$ cat src/rtl/demux_pkg.sv
// demux_pkg: shared types and constants for the round-robin demux sequencer.
// Rev 1.0
`default_nettype none

package demux_pkg;

    localparam int NUM_CH = 4;
    localparam int SEL_W  = 2;

    typedef enum logic [1:0] {
        IDLE  = 2'd0,
        GAP   = 2'd1,
        DWELL = 2'd2
    } state_t;

endpackage

`default_nettype wire

$ cat src/rtl/next_ch_pick.sv
// next_ch_pick: finds the next higher enabled channel above cur_i and the lowest enabled channel.
// Rev 1.0
`default_nettype none

module next_ch_pick
    import demux_pkg::*;
(
    input  logic [NUM_CH-1:0] mask_i,
    input  logic [SEL_W-1:0]  cur_i,
    output logic [SEL_W-1:0]  next_o,
    output logic [SEL_W-1:0]  low_o,
    output logic              wrap_o
);

    // Descending scan so the last hit is the lowest qualifying index.
    always_comb begin
        next_o = cur_i;
        low_o  = '0;
        wrap_o = 1'b1;
        for (int k = NUM_CH - 1; k >= 0; k--) begin
            if (mask_i[k]) begin
                low_o = SEL_W'(k);
                if (k > int'(cur_i)) begin
                    next_o = SEL_W'(k);
                    wrap_o = 1'b0;
                end
            end
        end
    end

endmodule

`default_nettype wire

$ cat src/rtl/demux_rr_sequencer.sv
// demux_rr_sequencer: round-robin scheduler driving a 1:4 demux with per-channel dwell and
// a break-before-make gap. Rev 1.0
`default_nettype none

module demux_rr_sequencer
    import demux_pkg::*;
#(
    parameter int DWELL_W    = 8,
    parameter int GAP_CYCLES = 1
) (
    input  logic               clk,
    input  logic               rst_n,
    input  logic               start,
    input  logic               stop,
    input  logic [NUM_CH-1:0]  ch_en,
    input  logic [DWELL_W-1:0] dwell,
    input  logic               data_in,
    output logic               In,
    output logic               S0,
    output logic               S1,
    output logic               busy,
    output logic               ch_valid,
    output logic               frame_done,
    output logic               err_cfg
);

    localparam int GAP_W = 4;

    state_t              state_q, state_d;
    logic [SEL_W-1:0]    sel_q, sel_d;
    logic [NUM_CH-1:0]   en_q, en_d;
    logic [DWELL_W-1:0]  dwell_q, dwell_d;
    logic [DWELL_W-1:0]  cnt_q, cnt_d;
    logic [GAP_W-1:0]    gap_q, gap_d;
    logic                stop_pend_q, stop_pend_d;
    logic                fd_q, fd_d;
    logic                err_q, err_d;

    logic [NUM_CH-1:0]   w_pick_mask;
    logic [SEL_W-1:0]    w_next, w_low;
    logic                w_wrap;

    // While idle the finder looks at the live mask so start can pick the first channel.
    assign w_pick_mask = (state_q == IDLE) ? ch_en : en_q;

    next_ch_pick u_pick (
        .mask_i (w_pick_mask),
        .cur_i  (sel_q),
        .next_o (w_next),
        .low_o  (w_low),
        .wrap_o (w_wrap)
    );

    always_comb begin
        state_d     = state_q;
        sel_d       = sel_q;
        en_d        = en_q;
        dwell_d     = dwell_q;
        cnt_d       = cnt_q;
        gap_d       = gap_q;
        stop_pend_d = stop_pend_q;
        err_d       = 1'b0;
        case (state_q)
            IDLE: begin
                if (start) begin
                    if ((ch_en != '0) && (dwell != '0)) begin
                        en_d        = ch_en;
                        dwell_d     = dwell;
                        sel_d       = w_low;
                        stop_pend_d = 1'b0;
                        gap_d       = GAP_W'(1);
                        state_d     = GAP;
                    end else begin
                        err_d = 1'b1;
                    end
                end
            end
            GAP: begin
                if (stop) stop_pend_d = 1'b1;
                if (gap_q == GAP_W'(GAP_CYCLES)) begin
                    gap_d   = '0;
                    cnt_d   = DWELL_W'(1);
                    state_d = DWELL;
                end else begin
                    gap_d = gap_q + GAP_W'(1);
                end
            end
            DWELL: begin
                if (stop) stop_pend_d = 1'b1;
                if (cnt_q == dwell_q) begin
                    cnt_d = '0;
                    if (!w_wrap) begin
                        sel_d   = w_next;
                        gap_d   = GAP_W'(1);
                        state_d = GAP;
                    end else if (stop_pend_q || stop) begin
                        sel_d       = '0;
                        stop_pend_d = 1'b0;
                        state_d     = IDLE;
                    end else begin
                        sel_d   = w_low;
                        gap_d   = GAP_W'(1);
                        state_d = GAP;
                    end
                end else begin
                    cnt_d = cnt_q + DWELL_W'(1);
                end
            end
            default: state_d = IDLE;
        endcase
        // Registered pulse: flag the coming cycle if it is the last dwell cycle of the top channel.
        fd_d = (state_d == DWELL) && (cnt_d == dwell_q) && w_wrap;
    end

    always_ff @(posedge clk or negedge rst_n) begin
        if (!rst_n) begin
            state_q     <= IDLE;
            sel_q       <= '0;
            en_q        <= '0;
            dwell_q     <= '0;
            cnt_q       <= '0;
            gap_q       <= '0;
            stop_pend_q <= 1'b0;
            fd_q        <= 1'b0;
            err_q       <= 1'b0;
        end else begin
            state_q     <= state_d;
            sel_q       <= sel_d;
            en_q        <= en_d;
            dwell_q     <= dwell_d;
            cnt_q       <= cnt_d;
            gap_q       <= gap_d;
            stop_pend_q <= stop_pend_d;
            fd_q        <= fd_d;
            err_q       <= err_d;
        end
    end

    assign In         = data_in & (state_q == DWELL);
    assign S1         = sel_q[1];
    assign S0         = sel_q[0];
    assign busy       = (state_q != IDLE);
    assign ch_valid   = (state_q == DWELL);
    assign frame_done = fd_q;
    assign err_cfg    = err_q;

endmodule

`default_nettype wire
$ cat config.mk
export PLATFORM = asap7
export DESIGN_NAME = demux_rr_sequencer
export DESIGN_NICKNAME = d
export VERILOG_FILES = /design/src/rtl/demux_pkg.sv /design/src/rtl/next_ch_pick.sv /design/src/rtl/demux_rr_sequencer.sv
export SDC_FILE = /design/constraint.sdc
export NUM_CORES = 1
export LEC_CHECK = 0
export BUFFER_PORTS_ARGS = -buffer_cell BUFx2_ASAP7_75t_R
export CORE_MARGIN = 0.75
export CORE_UTILIZATION = 50
export CORNER = TC
export CTS_BUF_LIST = BUFx2_ASAP7_75t_R BUFx4_ASAP7_75t_R BUFx8_ASAP7_75t_R
export DETAILED_ROUTE_END_ITERATION = 8
export HOLD_SLACK_MARGIN = 6.0
export PLACE_DENSITY = 0.71
export SLEW_MARGIN = 20
export SYNTH_ARGS = -nofsm -noshare
export SYNTH_HDL_FRONTEND = slang
export SYNTH_SLANG_ARGS = --single-unit
$ cat constraint.sdc
# times in ps, capacitances in fF
create_clock -name clk -period 380 [get_ports clk]
set_input_delay 19 -clock clk [delete_from_list [all_inputs] [get_ports clk]]
set_output_delay 19 -clock clk [all_outputs]
set_load 10 [all_outputs]
* Yosys cells after proc, flatten, opt, wreduce, memory -nomap -nowiden *
Index checks and enable logic that the tools add are counted.

operators by class
  $mul = 0
  bitwise logic cells = 1
  shift-type cells = 0
  reductions and logical operators = 14
  order comparisons = 3
  add/subtract/negate cells = 2
  muxes and demuxes = 50
  div/mod/pow operators = 0
  equal/unequal tests = 10

operators by type and width
  cell                                                                    count
  2-bit two-way mux                                                       19
  4-bit two-way mux                                                       7
  1-bit two-way mux                                                       17
  8-bit equality test                                                     2
  8-bit two-way mux                                                       2
  8-bit case mux with 2 select lines                                      1
  4-bit case mux with 3 select lines                                      1
  8-bit by 1-bit adder with 8-bit output (second input constant)          1
  8-bit nonzero test                                                      1
  2-bit case mux with 3 select lines                                      1
  3-bit AND reduction                                                     2
  5-bit AND reduction                                                     1
  4-bit by 1-bit adder with 4-bit output (second input constant)          1
  2-bit equality test (second input constant)                             2
  4-bit by 1-bit equality test with 1-bit output (second input constant)  1
  2-bit > comparator (first input constant)                               2
  2-bit by 1-bit != test with 1-bit output (second input constant)        2
  2-bit case mux with 2 select lines                                      1
  4-bit AND reduction                                                     1
  2-bit nonzero test                                                      2
  4-bit nonzero test                                                      1
  1-bit logical AND                                                       3
  3-bit != test (second input constant)                                   1
  1-bit case mux with 3 select lines                                      1
  7 further kinds                                                         7

word-level totals
  word-level logic and storage cells = 89
  ROM bits = 0
  memory bits (writable) = 0
  memories = 0
  bits of input ports = 17
  register bits after elaboration = 31
  latch bits = 0

* Logic depth before layout (Yosys ltp) *
Gate-level depths: netlist (run 1).

  depth after elaboration = 13
  gate-level depth with buffers = 10

* Modules after synthesis *
Synthesis (run 1) repeated with hierarchy kept, for this count alone.

second synthesis, totals
  cells, all modules = 266
  area, all modules = 34.598 um2

modules (own cells, without submodules)
  module              area each (um2)  instances  cells each  sequential area each (um2)
  demux_rr_sequencer  33.272           1          251         11.751
  next_ch_pick        1.327            1          15          0.000

* Worst setup path after synthesis (run 1) *
Ideal clock, no wire load.

  kind = reg2reg
  start point = register dwell_q[1]
  end point = register fd_q, in the netlist frame_done
  setup time = 21.7 ps
  cell stages (with the launch flop) = 9
  arrival = 325.6 ps
  required time = 358.3 ps
  buffers on the path = 1
  slack = 32.7 ps
  clock period less this slack = 347.3 ps
  cells stage by stage = DFFASRHQNx1 -> XOR2x1 -> OR4x1 -> OA21x2 -> BUFx12f -> NAND2x2 -> AND4x1 -> AND5x1 -> AND4x2

between the ends
  word-level cells in the longest chain between the ends = 6
  elaborated cells on any way between the ends = 9
  those cells by class = eq/ne (3); mux (4); reduce/logical (2)

RTL lines
  item                                                                                      line                       source
  start, declared                                                                           demux_rr_sequencer.sv:32   logic [DWELL_W-1:0] dwell_q, dwell_d;
  start signal, assigned                                                                    demux_rr_sequencer.sv:130  dwell_q <= dwell_d;
  8-bit equality test                                                                       demux_rr_sequencer.sv:90   if (cnt_q == dwell_q) begin
  8-bit two-way mux or 2-bit two-way mux (tied branches)                                    demux_rr_sequencer.sv:90
  8-bit case mux with 2 select lines or 2-bit case mux with 3 select lines (tied branches)  demux_rr_sequencer.sv:63   case (state_q)
  8-bit equality test or 2-bit equality test (tied branches)                                demux_rr_sequencer.sv:112  fd_d = (state_d == DWELL) && (cnt_d == dwell_q) && w_wrap;
  1-bit logical AND * (2 in a row)                                                          demux_rr_sequencer.sv:112
  net fd_d                                                                                  demux_rr_sequencer.sv:36   logic fd_q, fd_d;
  end signal, assigned                                                                      demux_rr_sequencer.sv:124  fd_q <= 1'b0;
  end signal, assigned                                                                      demux_rr_sequencer.sv:134  fd_q <= fd_d;
  end, declared                                                                             demux_rr_sequencer.sv:36

The timed path passes the listed nets; every way through them passes the cells marked *.
A chain may end at the register's enable or synchronous reset.

* Final worst setup path (run 1) *
  start point = register state_q[0]
  end point = register fd_q, in the netlist frame_done

between the ends
  word-level cells in the longest chain between the ends = 13
  elaborated cells on any way between the ends = 20
  those cells by class = eq/ne (4); mux (13); reduce/logical (3)

RTL lines
  item                                line                                                source
  start, declared                     demux_rr_sequencer.sv:29                            state_t state_q, state_d;
  start signal, assigned              demux_rr_sequencer.sv:127                           state_q <= state_d;
  2-bit zero test                     demux_rr_sequencer.sv:44, demux_rr_sequencer.sv:63
  4-bit two-way mux                   demux_rr_sequencer.sv:44                            assign w_pick_mask = (state_q == IDLE) ? ch_en : en_q;
  1-bit two-way mux                   next_ch_pick.sv:21                                  if (mask_i[k]) begin
  1-bit two-way mux                   next_ch_pick.sv:23                                  if (k > int'(cur_i)) begin
  1-bit two-way mux                   next_ch_pick.sv:21
  1-bit two-way mux                   next_ch_pick.sv:23
  1-bit two-way mux                   next_ch_pick.sv:21
  1-bit two-way mux                   demux_rr_sequencer.sv:92                            if (!w_wrap) begin
  2-bit two-way mux                   demux_rr_sequencer.sv:90
  2-bit case mux with 3 select lines  demux_rr_sequencer.sv:63
  2-bit equality test                 demux_rr_sequencer.sv:112
  1-bit logical AND                   demux_rr_sequencer.sv:112
  1-bit logical AND *                 demux_rr_sequencer.sv:112
  net fd_d                            demux_rr_sequencer.sv:36

Marked as above.

==> flow_metrics.tcl, run 1 <==
set metrics [dict create \
    status "finished clean" \
    nNetsFinal 357 \
    ys_warn_count 1 \
    synth_top_area_share_pct 35.2 \
    period_share_pct 94.3 \
    setup_viol 0 \
    yosys.cell_types.count 42 \
    grt_usage_pct 9.79 \
    powerDensity_nw_per_um2 15200 \
    fin_util_pct 61.3 \
    seq_area_frac_synth_pct 35.2 \
    via_per_inst 6.73 \
    fin_worst_skew_ps 5.25 \
    synthTopCellsByArea "DFFASRHQNx1, AO21x1, NAND2x1" \
    layout_commonest_cell "BUFx2" \
    cts_setup_buffers 0 \
    final_cell_mix "BUFx2, AO21x1, DFFASRHQNx1, TIEHIx1, INVx1" \
    r2r_setup_slack_ps 22 \
    synth_area_per_cell_um2 0.133 \
    min_period_ps 358 \
    yosysTopAreaCell "DFFASRHQNx1" \
    cts_tree "done" \
    syn_to_final_growth_pct 21.4 \
    synthFlopType "DFFASRHQNx1" \
    hold_class "in -> reg" \
    cpMaxStageDelayCell "DFFASRHQNx1" \
    critPathCapture "frame_done" \
    path_class "reg -> reg" \
    slew_viol_final 0 \
    drt_iter0_markers 52 \
    async_flop_share_pct 100 \
    numCtsBuffers 5 \
    crit_path_max_fanout 10 \
    relSlewSlack_pct 70.8 \
    gp_congestion 0.574 \
    syn_area_um2 33.4 \
    startpoint "state_q[0]" \
    cts_sinks 31 \
    wirelength_um 698 \
    path_clk_slew_ps 32 \
    grt_pass1_wl_um 1120 \
    io_pins 24 \
    n_antenna_cell 0 \
    synthCells 251 \
    place.port_buffers 23 \
    max_clock_freq_mhz 2790 \
    dr.pass1.iters 4 \
    routed-via-count 2691 \
    ys_seq_elements 31 \
    start_util_pct 50.5 \
    fin_tns_setup_ps 0 \
    cp.required_ps 414 \
    tightest_slew_ps 93.3 \
    wl_per_cell_um 1.75 \
    timing.rr.end "frame_done" \
    vdd_drop_max_v 0.00294 \
    path_depth 6 \
    path_cells "OR5x1 > AND2x2 > AOI22x1 > AND4x1 > AND5x1 > AND4x2" \
    drive_gt1_share_pct 35.9 \
    p_leak_nw 28.6 \
    grt_pass1_vias 2407 \
    hold_viol 0 \
    ant_nets 0 \
    cts_buffer_depth 2 \
    crit_buf_inv 0 \
    die_area_um2 93.5 \
    clock-root-buffer "BUFx2" \
    htree_levels 2 \
    rows 30 \
    core_um2 66.0 \
    arrival_ps 392 \
    globalRouteOverflowTotal 0 \
    grt_max_degree 18 \
    startpoint_type "flop" \
    dieHeight_um 9.67 \
    ff2ff_path_depth 6 \
    critPathTopFamily "simple AND/OR/NAND/NOR gates" \
    endpoint_kind "flop" \
    hpwl_um 509 \
    cp_slowest_stage_delay_ps 100 \
    rsz0062_at_grt "no" \
    r2r_start "state_q[0]" \
    drcViolationCount 0 \
    clk_latency_ps 52 \
    die_width_um 9.67 \
    drv_cap 0 \
]
[cells in the mapped netlist (all sizes together) (3+ instances only)]
master and n:
AO32 3, OA21 12, AND2 11, NOR2 9, AND3 14, INV 29
XOR2 9, DFFASRHQN 31, BUF 14, AO21 37, AOI22 3, NAND2 18
AND4 7, OR3 9, OR2 4, OAI21 5, AO221 4, OR4 7
OA211 4
[power breakdown]
part,switching (mW),internal (mW)
clock network,0.0336,0.0229
registers,0.0329,0.125
logic,0.215,0.188
[metrics by stage]
| stage | setup WS (ps) | instances | hold WS, ps | instance area [um2] | total power, mW |
|---|---|---|---|---|---|
| after floorplan | 32.7 | 281 | -2.16 | 34.7 | 0.507 |
| after global placement | 32.6 | 367 | 45.2 | 38.0 | 0.555 |
| after detailed placement | 27.9 | 367 | 45.3 | 38.0 | 0.556 |
| after CTS | 24.0 | 399 | 6.73 | 40.4 | 0.616 |
| after global routing | 11.9 | 400 | 11.5 | 40.5 | 0.640 |
| final | 21.7 | 400 | 14.4 | 40.5 | 0.617 |
[worst reg2reg max path: stages, from the launching register on]
cell         delay [ps]
DFFASRHQNx1         100
OR5x1                71
AND2x2               42
AOI22x1              18
AND4x1               32
AND5x1               44
AND4x2               35
[repair_timing]
item	4_1_cts	5_1_grt
resized for setup	0	0
hold buffers	25	1
setup endpoints to repair	0	0
endpoints found under the hold margin	44	1
[sequential cells by signal, indices dropped and copies added, names as in the netlist]
signal	cells
dwell_q	8
en_q	4
stop_pend_q	1
cnt_q	8
sel_q	2
frame_done	1
state_q	2
gap_q	4
err_cfg	1
[layout make-up]
| type | instances | area, um2 |
|---|---|---|
| tie cells | 31 | 1.36 |
| multi-input cells | 176 | 18.7 |
| clock inverters | 1 | 0.0583 |
| flip-flops and latches | 31 | 11.8 |
| repair buffers | 66 | 5.06 |
| clock buffers | 6 | 0.539 |
| inverters | 29 | 1.28 |
| well taps | 60 | 1.75 |
| fillers | 362 | 25.5 |
[worst min path at each step]
| stage | startpoint | endpoint | depth (start not counted) |
|---|---|---|---|
| after floorplan | rst_n | cnt_q[0] | 0 |
| after global placement | dwell[4] | dwell_q[4] | 2 |
| after detailed placement | dwell[4] | dwell_q[4] | 2 |
| after CTS | ch_en[1] | en_q[1] | 3 |
| after global routing | dwell[5] | dwell_q[5] | 4 |
| final | dwell[5] | dwell_q[5] | 4 |
[per-layer routing]
metal	global-route usage [%]	up-vias	routed length [um]
M7	0	-	0
M6	0	0	0
M5	2.37	0	16
M4	2.45	17	56
M3	19.7	162	342
M2	23.1	1475	283
M1	-	1037	-
[cell families after synthesis]
logic type | synth area share (%)
compound gates | 27.9
xor+xnor | 4.94
buf+inv | 8.56
flops | 35.2
simple gates | 23.3
other cells | 0.131
Note: power is estimated with default switching activity, not from simulation.
==> run 2, diff against run 1 <==
Settings changed: CORE_ASPECT_RATIO from default to 1.2, CTS_CLUSTER_DIAMETER from default to 15, SLEW_MARGIN 20 to default.
==> run 2 against run 1 <==
Net effect: via count up 0.48%; global-route usage about the same; final area up 0.29%; utilization grew 1.8 points; critical path type unchanged; largest cell class unchanged.
==> flow_metrics.tcl, run 2 (synthesis gave the netlist of run 1 again) <==
set metrics [dict create \
    arrival_ps 393 \
    io_pins 24 \
    cts_buffer_depth 2 \
    cts_setup_buffers 0 \
    n_antenna_cell 0 \
    layout_commonest_cell "BUFx2" \
    rsz0062_at_grt "no" \
    hold_viol 0 \
    nNetsFinal 356 \
    hpwl_um 531 \
    grt_max_degree 19 \
    hold_class "in -> reg" \
    path_clk_slew_ps 29 \
    path_class "reg -> reg" \
    max_clock_freq_mhz 2800 \
    min_period_ps 357 \
    reg.largest.list "cnt_q: 8 flops, dwell_q: 8 flops" \
    syn_to_final_growth_pct 21.8 \
    wl_m4_um 60 \
    fin_tns_setup_ps 0 \
    dieHeight_um 10.5 \
    drt_iter0_markers 67 \
    status "finished clean" \
    ant_nets 0 \
    wirelength_um 700 \
    drcViolationCount 0 \
    drv_cap 0 \
    final_cell_mix "BUFx2, AO21x1, DFFASRHQNx1, TIEHIx1, INVx1" \
    routed-via-count 2704 \
    vdd_drop_max_v 0.00311 \
    cts_resized 0 \
    cp.required_ps 415 \
    hold-worst-slack_ps 7.87 \
    die_width_um 8.96 \
    grt_usage_pct 9.82 \
    numCtsBuffers 5 \
    period_share_pct 94.1 \
    core_um2 64.4 \
    clock-root-buffer "BUFx2" \
    gp_congestion 0.606 \
    wl_m2_um 239 \
    place.port_buffers 23 \
    tightest_slew_ps 93.8 \
    cts_sinks 31 \
    grt_pass1_wl_um 1170 \
    routed-wl-m3_um 381 \
    drive_gt1_share_pct 35.9 \
    crit_path_max_fanout 10 \
    cts_tree "done" \
    slew_viol_final 0 \
    htree_levels 2 \
    endpoint_kind "flop" \
    startpoint_type "flop" \
    relSlewSlack_pct 70.7 \
    cts_hold_buffers 25 \
    p_leak_nw 28.6 \
    fin_worst_skew_ps 5.44 \
    top_layer "M5" \
    clk_latency_ps 51 \
    grt_pass1_vias 2595 \
    globalRouteOverflowTotal 0 \
    rows 32 \
    dr.pass1.iters 4 \
    wl_per_cell_um 1.73 \
    die_area_um2 93.6 \
    setup_viol 0 \
    via_per_inst 6.69 \
    start_util_pct 51.8 \
    powerDensity_nw_per_um2 15300 \
]
run 2: metal layers:
metal / track usage [%] / up-vias
M1: - / 1036
M2: 21.9 / 1465
M3: 21.4 / 178
M4: 2.24 / 25
M5: 2.04 / 0
M6: 0 / 0
M7: 0 / -
run 2: final cells by class:
class / instances / area [um2]
Fill cell: 360 / 23.8
Clock inverter: 2 / 0.131
Multi-Input combinational cell: 176 / 18.7
Sequential cell: 31 / 11.8
Tap cell: 64 / 1.87
Clock buffer: 6 / 0.539
Timing Repair Buffer: 65 / 4.99
Tie cell: 31 / 1.36
Inverter: 29 / 1.28
run 2: per-stage QoR:
stage          utilization [%]  power, mW  cells  setup slack [ps]  cell area [um2]
5_1_grt                   63.1      0.646    404              14.2             40.6
3_3_place_gp              59.2      0.559    371              31.1             38.1
3_5_place_dp              59.2      0.560    371              26.6             38.1
4_1_cts                   63.1      0.622    404              23.6             40.6
6_report                  63.1      0.623    404              22.6             40.6
2_1_floorplan                -      0.507    281              32.7             34.7
run 2: worst max-delay path, stage by stage, from the launching register on:
cell	delay, ps
DFFASRHQNx1	99
NAND2x2	46
AO21x1	36
OR2x2	26
AO221x1	49
AO32x1	37
AND4x1	31
AO21x1	17
run 2: where the power goes:
part | internal [mW] | switching, mW | total, mW
logic | 0.188 | 0.219 | 0.407
clock network | 0.0239 | 0.0347 | 0.0587
registers | 0.124 | 0.0329 | 0.157
run 2: path summary, 6_finish.rpt:
check                             from           to  slack [ps]  cells past startpoint
min in group asynchronous        rst_n   dwell_q[5]          14                      4
hold reg to reg            stop_pend_q  stop_pend_q          62                      1
setup / recovery            state_q[0]     sel_q[1]          23                      7
max in group asynchronous        rst_n   state_q[1]         282                      5
setup reg to reg            state_q[0]     sel_q[1]          23                      7
hold / removal                    stop  stop_pend_q           8                      4
==> run 3, diff against run 2 <==
--- a/config.mk
+++ b/config.mk
@@ -16,4 +16,5 @@
 export HOLD_SLACK_MARGIN = 6.0
 export PLACE_DENSITY = 0.71
+export SKIP_LAST_GASP = 1
 export SYNTH_ARGS = -nofsm -noshare
 export SYNTH_HDL_FRONTEND = slang
==> constraint.sdc (replaced) <==
# times in ps, capacitances in fF
create_clock -name clk -period 380 [get_ports clk]
set_input_delay 38 -clock clk [delete_from_list [all_inputs] [get_ports clk]]
set_output_delay 38 -clock clk [all_outputs]
set_load 10 [all_outputs]
==> run 3 against run 2 <==
Net effect: utilization is 1.9 points lower; global-route usage is 0.37 points lower; die area stayed put; sequential share of layout area grew 0.91 points; first-iteration DRC count grew 28%; fmax is 0.24% higher; via count shrank 2.0%; worst hold slack worse by 3.0 ps.
==> flow_metrics.tcl, run 3 (synthesis gave the netlist of run 1 again) <==
set metrics [dict create \
    core_um2 64.4 \
    htree_levels 2 \
    path_cells "NAND2x2 > AO21x1 > OR2x2 > AO221x1 > AO32x1 > AND4x1 > AO21x1" \
    nFillCells 362 \
    clk_latency_ps 52 \
    drv_cap 0 \
    hold-worst-slack_ps 4.85 \
    vdd_drop_max_v 0.00305 \
    wl_m4_um 65 \
    final_cell_count_no_fill 387 \
    fin_tns_setup_ps 0 \
    grt_pass1_wl_um 1130 \
    powerDensity_nw_per_um2 15700 \
    path_class "reg -> reg" \
    slew_viol_final 0 \
    reg.largest.list "cnt_q: 8 flops, dwell_q: 8 flops" \
    netSwitchingFraction_pct 46.1 \
    cts_buffer_depth 2 \
    clkPwrFrac_pct 9.5 \
    drive_gt1_share_pct 32.5 \
    seq_area_um2 11.8 \
    n_antenna_cell 0 \
    pre_cts_ws_ps 26.6 \
    gp_congestion 0.606 \
    routed-wl-m3_um 364 \
    fin_worst_skew_ps 5.54 \
    cp.required_ps 416 \
    grt_max_degree 32 \
    wl_m2_um 234 \
    cts_hold_buffers 6 \
    dieHeight_um 10.5 \
    cpMaxStageDelayCell "DFFASRHQNx1" \
    routed-via-count 2651 \
    tightest_slew_ps 142 \
    hold_class "in -> async" \
    hold_viol 0 \
    p_int_mw 0.334 \
    relSlewSlack_pct 55.6 \
    p_leak_nw 27.5 \
    place.port_buffers 23 \
    timing.final.ws_setup_ps 23.4 \
    rsz0062_at_grt "no" \
    period_share_pct 93.8 \
    power.net_switching_mw 0.285 \
    drcViolationCount 0 \
    dpl.cell_count 371 \
    cts_resized 0 \
    cts_sinks 31 \
    rows 32 \
    multi_input_area_um2 18.7 \
    die_width_um 8.96 \
    r2r_setup_slack_ps 23 \
    cts_setup_buffers 0 \
    cts_tree "done" \
    arrival_ps 392 \
    wirelength_um 682 \
    globalRouteOverflowTotal 0 \
    critPathTopFamily "compound AO/OA/AOI/OAI gates" \
    drt_iter0_markers 86 \
    path_clk_slew_ps 33 \
    fin_util_pct 61.2 \
    hpwl_um 531 \
    start_util_pct 51.8 \
    clock-root-buffer "BUFx2" \
    io_pins 24 \
    syn_to_final_growth_pct 18.0 \
    wl_per_cell_um 1.76 \
    grt_usage_pct 9.46 \
    cp_slowest_stage_delay_ps 99 \
    via_per_inst 6.85 \
    crit_path_max_fanout 10 \
    dr.pass1.iters 4 \
    seqPwrFrac_pct 25.4 \
    min_period_ps 357 \
    crit_buf_inv 0 \
    final_cell_mix "AO21x1, BUFx2, DFFASRHQNx1, TIEHIx1, INVx1" \
    grt_pass1_vias 2480 \
    ant_nets 0 \
    endpoint_kind "flop" \
    setup_viol 0 \
    startpoint_type "flop" \
    nNetsFinal 339 \
    die_area_um2 93.6 \
    p_comb_share_pct 65.1 \
    crit_top_cell "AO21x1" \
    status "finished clean" \
    max_clock_freq_mhz 2800 \
    numCtsBuffers 5 \
    layout_commonest_cell "AO21x1" \
]
-- run 3: worst register-to-register path, stage by stage (launching register included) --
cell         delay (ps)
DFFASRHQNx1          99
NAND2x2              47
AO21x1               36
OR2x2                26
AO221x1              49
AO32x1               38
AND4x1               31
AO21x1               17
-- run 3: final timing paths --
path,startpoint,end,cells after the start
setup / recovery,state_q[0],sel_q[1],7
hold / removal,rst_n,gap_q[0],1
setup reg to reg,state_q[0],sel_q[1],7
hold reg to reg,stop_pend_q,stop_pend_q,1
max in group asynchronous,rst_n,dwell_q[6],1
min in group clk,stop,stop_pend_q,3
-- run 3: layout make-up --
class / count / share of cell area [%]
clock buffers: 6 / 1.37
clock inverters: 2 / 0.333
inverters: 29 / 3.26
multi-input cells: 176 / 47.5
flip-flops and latches: 31 / 29.8
well taps: 64 / 4.74
tie cells: 31 / 3.44
repair buffers: 48 / 9.51
-- run 3: per-layer routing --
layer  global-route usage, %  share of wire (%)
M2                      21.7                 34
M3                      19.9                 53
M4                      2.20                9.5
M5                      2.13                2.6
M6                         0                  0
M7                         0                  0
-- run 3: per-stage QoR --
stage	area (um2)	total power, mW
final	39.4	0.620
after detailed placement	38.1	0.560
after global routing	39.4	0.643
after CTS	39.2	0.619
after global placement	38.1	0.559
after floorplan	34.7	0.507
-- run 3: power by group through the flow --
stage / clock network, mW / logic [mW] / registers [mW]
after global placement: 0 / 0.399 / 0.160
final: 0.0586 / 0.404 / 0.157
after CTS: 0.0590 / 0.402 / 0.158
after detailed placement: 0 / 0.400 / 0.160
after global routing: 0.0626 / 0.421 / 0.160
after floorplan: 0 / 0.350 / 0.157
